### src/rtl/tone_decoder.sv
// tone_decoder: measures half-periods of a square-wave input and decodes them into melody note codes
module tone_decoder #(
  parameter int TOL = 8,
  parameter int MATCH_N = 4,
  parameter int TIMEOUT = 4000
) (
  input  logic        clk,
  input  logic        rst,
  input  logic        enable,
  input  logic        sig_in,
  output logic [3:0]  note,
  output logic        note_valid,
  output logic        note_change,
  output logic [11:0] period
);
  typedef enum logic [1:0] {IDLE, SYNC, TRACK} state_t;
  localparam logic [11:0] H [1:9] = '{12'd857, 12'd958, 12'd1017, 12'd1137, 12'd1283,
                                      12'd1437, 12'd1525, 12'd1713, 12'd1924};
  state_t state, state_nx;
  logic s1, s2, s3, edge_det, timeout, meas;
  logic [11:0] cnt;
  logic [3:0] cls, cls_nx, cand, mcnt, mcnt_nx;
  assign edge_det = s2 ^ s3;
  assign timeout = state == TRACK && !edge_det && cnt == 12'(TIMEOUT);
  assign mcnt_nx = cls == cand ? (mcnt == 4'd15 ? mcnt : mcnt + 4'd1) : 4'd1;
  // scanning downward lets the lowest matching code overwrite higher ones
  always_comb begin
    cls_nx = '0;
    for (int c = 9; c >= 1; c--)
      if ((cnt > H[c] ? cnt - H[c] : H[c] - cnt) <= 12'(TOL)) cls_nx = 4'(c);
  end
  always_comb begin
    state_nx = !enable ? IDLE : state == IDLE ? SYNC : (state == SYNC && edge_det) ? TRACK :
               timeout ? SYNC : state;
  end
  always_ff @(posedge clk) state <= !rst ? IDLE : state_nx;
  always_ff @(posedge clk) begin
    if (!rst) begin
      {s1, s2, s3, meas, note_change, note_valid} <= '0;
      cnt <= '0;
      cls <= '0;
      cand <= '0;
      mcnt <= '0;
      note <= '0;
      period <= '0;
    end else begin
      s1 <= sig_in;
      s2 <= s1;
      s3 <= s2;
      note_change <= 1'b0;
      meas <= 1'b0;
      if (!enable || state == IDLE) begin
        cnt <= '0;
        cls <= '0;
        cand <= '0;
        mcnt <= '0;
        note <= '0;
        note_valid <= 1'b0;
        period <= '0;
      end else begin
        cnt <= edge_det ? 12'd1 : state == SYNC ? 12'd0 : cnt == 12'hfff ? cnt : cnt + 12'd1;
        if (state == TRACK && edge_det) begin
          period <= cnt;
          cls <= cls_nx;
          meas <= 1'b1;
        end
        if (timeout) begin
          note <= '0;
          note_valid <= 1'b0;
          note_change <= note != 4'd0;
          cand <= '0;
          mcnt <= '0;
        end else if (meas) begin
          cand <= cls;
          mcnt <= mcnt_nx;
          if (mcnt_nx >= 4'(MATCH_N) && cls != note) begin
            note <= cls;
            note_valid <= cls != 4'd0;
            note_change <= 1'b1;
          end
        end
      end
    end
  end
endmodule

### config.mk
export PLATFORM = ihp-sg13g2
export DESIGN_NAME = tone_decoder
export DESIGN_NICKNAME = d
export VERILOG_FILES = /design/src/rtl/tone_decoder.sv
export SDC_FILE = /design/constraint.sdc
export NUM_CORES = 1
export LEC_CHECK = 0
export ABC_CLOCK_PERIOD_IN_PS = 1600
export BUFFER_PORTS_ARGS = -buffer_cell sg13g2_buf_2
export CAP_MARGIN = 20
export CORE_MARGIN = 35
export CORE_UTILIZATION = 60
export DETAILED_ROUTE_END_ITERATION = 10
export PLACE_DENSITY = 0.8
export SLEW_MARGIN = 20
export SYNTH_ARGS = -nofsm -noshare
export SYNTH_HDL_FRONTEND = slang
export SYNTH_SLANG_ARGS = --single-unit
### constraint.sdc
create_clock -name clk -period 1.6 [get_ports clk]
set_input_delay 0.32 -clock clk [delete_from_list [all_inputs] [get_ports clk]]
set_output_delay 0.32 -clock clk [all_outputs]
set_load 0.02 [all_outputs]
==> flow_summary.ini, run 1 <==
[yosys]
synth_compound_area_share_pct = 17.0
synth_area_per_cell_um2 = 13.8
synthXorXnorAreaFrac_pct = 3.97
synthMuxAreaShare_pct = 1.65
yosys_warnings = 1
yosys_register_bits = 48
synth_simple_gate_area_share_pct = 31.9
ys.flop_type = dfrbpq_1
ys_types = 37
synth_area_um2 = 6580
synth_comb_area_leader = simple AND/OR/NAND/NOR gates
synth-seq-area-share_pct = 35.7
synth_cells = 478

[placement]
routabilityCongestion = 0.542
port_buffers = 21
placed_cells = 564
dp_hpwl_um = 11400

[timing]
finalSetupViolations = 0
skew_ns = 0.00540
period_share_pct = 95.6
slew_headroom_pct = 87.2
clock.fmax_mhz = 654
slew_viol_final = 0
worst_pin_slew_ns = 0.321
hold_viol = 0
fanout_violations = 0
tns_ns = 0
period_minus_slack_ns = 1.53
hold_slack_ns = 0.242

[critical_path]
cp.arrival_ns = 1.64
critPathRequiredTime_ns = 1.71
crit_path_max_fanout = 8
reg2reg_to = cls[1]
reg2reg_depth = 9
r2r_start = cnt[3]
critPathLaunchType = register
reg2reg_setup_slack_ns = 0.07
crit_type = register to register
cp-end-kind = register

[layout]
final_cells = 576
final_cell_mix = buf_1, a21oi_1, nand2_1, dfrbpq_1, tiehi
layout-drive-gt1-share_pct = 10.1
antenna_cells = 0
final_common_cell = buf_1
nNetsFinal = 582
postLayoutCoreUtil_pct = 70.6
area_growth_syn_to_layout_pct = 10.3

[hold_path]
hp-start = sig_in
hold_end = s1
hold_class = input pin to register
hold-path-cell-count = 2

[cts]
hold_buffers = 0
cts_buffer_depth = 2
cts_buffers = 9
root_buffer = buf_4
clock-sinks = 48
h-tree-depth = 3
clk_pin_slew_ns = 0.05
cts_tree = done
clock_latency_ns = 0.23

[flow_run]
maxCapViolations = 0

[routing]
drtAntennaViolNets = 0
drcViolationCount = 0
wl_um = 13900
drt-pass1-iter-count = 4
drt_iter0_markers = 312
post_drt_wl_per_cell_um = 24.2
vias_per_cell = 6.54
vias = 3768

[global_routing]
grt_pass1_wl_um = 22200
gr-total-overflow = 0
grtUsageTotal_pct = 6.08
grt_start_max_net_pins = 9
antenna_found_initial = 0
grt_pass1_vias = 3573

[floorplan]
io_pins = 22
dieArea_um2 = 30500
rows = 26
n_tap_cell = 0
die_h_um = 175
start_util_pct = 64.0
core_area_um2 = 10300
die_w_um = 175

[pwr]
power.density_nw_per_um2 = 291
leakage_nw = 214
ir_worst_vdd_mv = 6.59

[outcome]
outcome = finished, final reports clean
## power breakdown
part,internal (mW),switching (mW),total (mW)
combinational,0.00765,0.0268,0.0345
clock,0.207,0.248,0.455
sequential,1.62,0.00289,1.63
total,1.84,0.278,2.12
## metal layers
| metal | part of all wire, % | vias up | wire (um) | track usage, % |
|---|---|---|---|---|
| Metal1 | - | 1840 | - | - |
| Metal2 | 49 | 1704 | 6830 | 15.9 |
| Metal3 | 41 | 216 | 5700 | 8.86 |
| Metal4 | 9.8 | 8 | 1370 | 0.311 |
| Metal5 | 0.27 | - | 38 | 0 |
## worst max-delay path by stage
| stage | from | to | slack, ns | depth (start not counted) |
|---|---|---|---|---|
| CTS | cnt[0] | cls[2] | 0.09 | 8 |
| floorplan | cnt[9] | cls[0] | 0.32 | 9 |
| detailed placement | cnt[0] | cls[2] | 0.11 | 8 |
| finish | cnt[3] | cls[1] | 0.07 | 9 |
| global route | cnt[3] | cls[1] | -0.003 | 9 |
| global placement | cnt[1] | cls[2] | 0.16 | 8 |
## worst max-delay path: stages (launching register included)
cell	delay [ns]
dfrbpq_1	0.27
buf_2	0.17
o21ai_1	0.10
buf_1	0.10
or3_1	0.15
a221oi_1	0.17
nand2b_1	0.11
nand4_1	0.13
and4_1	0.14
a21oi_2	0.06
## sequential cells by signal, indices dropped and copies added, names as in the netlist, 2 cells and up
name / flops
cand: 4
cls: 4
note: 4
cnt: 12
mcnt: 4
period: 12
state: 2
## logic make-up (layout without fill, tap and decap cells)
logic type / after synthesis / count (layout)
multiplexers: 6 / 6
AND/OR/NAND/NOR: 227 / 227
XOR/XNOR: 18 / 18
AO/OA/AOI/OAI: 114 / 114
buffers and inverters: 64 / 115
other: 1 / 48
flip-flops: 48 / 48
## layout make-up
cell class              instances  area, um2
inverters                      16       92.5
flip-flops and latches         48       2350
fillers                       523       3020
tie cells                      48        348
clock buffers                   9        131
repair buffers                 90        735
multi-input cells             365       3600
## per-stage QoR
stage / instance area [um2] / total power, mW / worst slack (ns)
final: 7260 / 2.12 / 0.0705
after global routing: 7260 / 2.18 / -0.00270
after CTS: 7220 / 2.13 / 0.0867
after detailed placement: 7090 / 1.68 / 0.110
after global placement: 7090 / 1.68 / 0.163
after floorplan: 6920 / 1.67 / 0.322
## cells in the mapped netlist, types with 4 or more instances
| cell type | n | area, um2 |
|---|---|---|
| nand4_1 | 9 | 98.0 |
| buf_8 | 8 | 189 |
| and4_1 | 4 | 58.1 |
| nor4_2 | 4 | 87.1 |
| nor3_1 | 22 | 200 |
| a21oi_1 | 57 | 517 |
| nor2_1 | 35 | 254 |
| or3_1 | 7 | 88.9 |
| nand3_1 | 22 | 200 |
| a22oi_1 | 9 | 97.6 |
| nand3b_1 | 5 | 63.5 |
| xnor2_1 | 10 | 145 |
| nor4_1 | 9 | 98.0 |
| o21ai_1 | 35 | 318 |
| buf_4 | 4 | 58.1 |
| a221oi_1 | 9 | 131 |
| mux2_1 | 6 | 109 |
| and2_1 | 21 | 191 |
| nand2b_1 | 12 | 109 |
| buf_2 | 19 | 172 |
| dfrbpq_1 | 48 | 2350 |
| xor2_1 | 8 | 116 |
| nand2_1 | 55 | 399 |
| or2_1 | 5 | 45.4 |
| buf_1 | 17 | 123 |
| nor2b_1 | 6 | 54.4 |
| inv_1 | 13 | 70.8 |
## repair_timing
action	CTS	global route
resized for setup	0	4
setup endpoints to repair	0	3
setup buffers	0	3
Power figures use the tool's default switching activity.
==> run 2: changes to the inputs <==
--- a/config.mk
+++ b/config.mk
@@ -8,6 +8,7 @@
 export ABC_CLOCK_PERIOD_IN_PS = 1600
 export BUFFER_PORTS_ARGS = -buffer_cell sg13g2_buf_2
 export CAP_MARGIN = 20
+export CORE_ASPECT_RATIO = 0.9
 export CORE_MARGIN = 35
 export CORE_UTILIZATION = 60
 export DETAILED_ROUTE_END_ITERATION = 10
==> flow_summary.ini, run 2 (synthesis gave the netlist of run 1 again) <==
[floorplan]
rows = 25
n_tap_cell = 0
io_pins = 22
die_w_um = 180
dieArea_um2 = 30600
start_util_pct = 63.4
die_h_um = 169
core_area_um2 = 10400

[timing]
finalSetupViolations = 0
setup_ws_ns = 0.0635
hold_viol = 0
period_minus_slack_ns = 1.54
fanout_violations = 0
tns_ns = 0
hold_slack_ns = 0.236
worst_pin_slew_ns = 0.325
slew_viol_final = 0
clock.fmax_mhz = 651
skew_ns = 0.00716
rsz0062_at_grt = no
period_share_pct = 96.0
slew_headroom_pct = 87.1

[routing]
post_drt_wl_per_cell_um = 23.8
drcViolationCount = 0
vias_per_cell = 6.40
drt_iter0_markers = 190
drtAntennaViolNets = 0
wl_um = 13500
drt-pass1-iter-count = 4
vias = 3626

[pwr]
power_frac_clock_pct = 22.0
total_power_mw = 2.13
leakage_nw = 225
p_int_mw = 1.84
switching_power_mw = 0.289
p_seq_share_pct = 76.5
comb_power_share_pct = 1.5
p_sw_share_pct = 13.6
ir_worst_vdd_mv = 4.63
power.density_nw_per_um2 = 297

[layout]
fill_cells = 549
final_common_cell = a21oi_1
nNetsFinal = 573
top_regs = cnt: 12 flops, period: 12 flops
design_area_um2 = 7170
antenna_cells = 0
final_cell_mix = a21oi_1, nand2_1, tiehi, buf_1, dfrbpq_1
area_growth_syn_to_layout_pct = 8.88
final_cells = 567
postLayoutCoreUtil_pct = 69.0
layout-drive-gt1-share_pct = 10.6

[global_routing]
grtUsageTotal_pct = 5.84
gr-total-overflow = 0
grt_pass1_vias = 3516
grt_pass1_wl_um = 21400
antenna_found_initial = 0
grt_start_max_net_pins = 9

[critical_path]
crit_path_max_fanout = 7
cp.arrival_ns = 1.65
critPathRequiredTime_ns = 1.72
crit_type = register to register
critPathLaunchType = register
reg2reg_depth = 8
cp-end-kind = register

[cts]
clock-sinks = 48
h-tree-depth = 3
clock_latency_ns = 0.23
hold_buffers = 0
cts_tree = done
clk_pin_slew_ns = 0.05
cts_buffer_depth = 2
cts_buffers = 9
root_buffer = buf_4

[hold_path]
hold_class = input pin to register
hold-path-cell-count = 2

[placement]
port_buffers = 21
post-place-ws_ns = 0.0541
dp_hpwl_um = 10900
routabilityCongestion = 0.500
place_area_um2 = 7010
placed_cells = 557

[outcome]
outcome = finished, final reports clean

[flow_run]
maxCapViolations = 0
-- run 2: changes by cell type in the layout (fill, tap and decap cells not counted), sizes merged --
cell / change
buf: -9
-- run 2: power by group through the flow --
stage | Clock, mW | Combinational, mW | Sequential (mW)
final | 0.468 | 0.0326 | 1.63
after global routing | 0.525 | 0.0378 | 1.62
after CTS | 0.479 | 0.0310 | 1.62
after detailed placement | 0 | 0.0309 | 1.65
after global placement | 0 | 0.0301 | 1.65
after floorplan | 0 | 0.0259 | 1.65
-- run 2: worst max-delay path, cell delays in order (launching register included) --
cell	delay, ns
dfrbpq_1	0.28
buf_2	0.17
and3_1	0.18
and2_1	0.16
nand4_1	0.13
nand3b_1	0.08
nand4_1	0.20
and4_1	0.16
a21oi_2	0.06
-- run 2: timing repair --
action                                  4_1_cts  5_1_grt
endpoints found under the setup margin        0        3
resized for setup                             0        5
setup buffers                                 0        1
-- run 2: layout make-up --
cell class	count	area [um2]	area share (%)
Clock buffer	9	131	1.82
Inverter	16	92.5	1.29
Multi-Input combinational cell	365	3590	50.1
Sequential cell	48	2360	32.9
Tie cell	48	348	4.86
Timing Repair Buffer	81	648	9.04
-- run 2: metal layers --
metal   vias up  track usage (%)  share of wire [%]  routed length [um]
Metal5        -                0               0.36                  48
Metal1     1827                -                  -                   -
Metal2     1595             12.7                 42                5700
Metal3      195             10.7                 50                6710
Metal4        9            0.158                7.7                1030
-- run 2: final timing paths --
kind	endpoint	start	slack (ns)
worst max-delay path	cls[1]	cnt[6]	0.06
worst min-delay path	s1	sig_in	0.24
worst max register to register	cls[1]	cnt[6]	0.06
worst min register to register	s2	s1	0.27
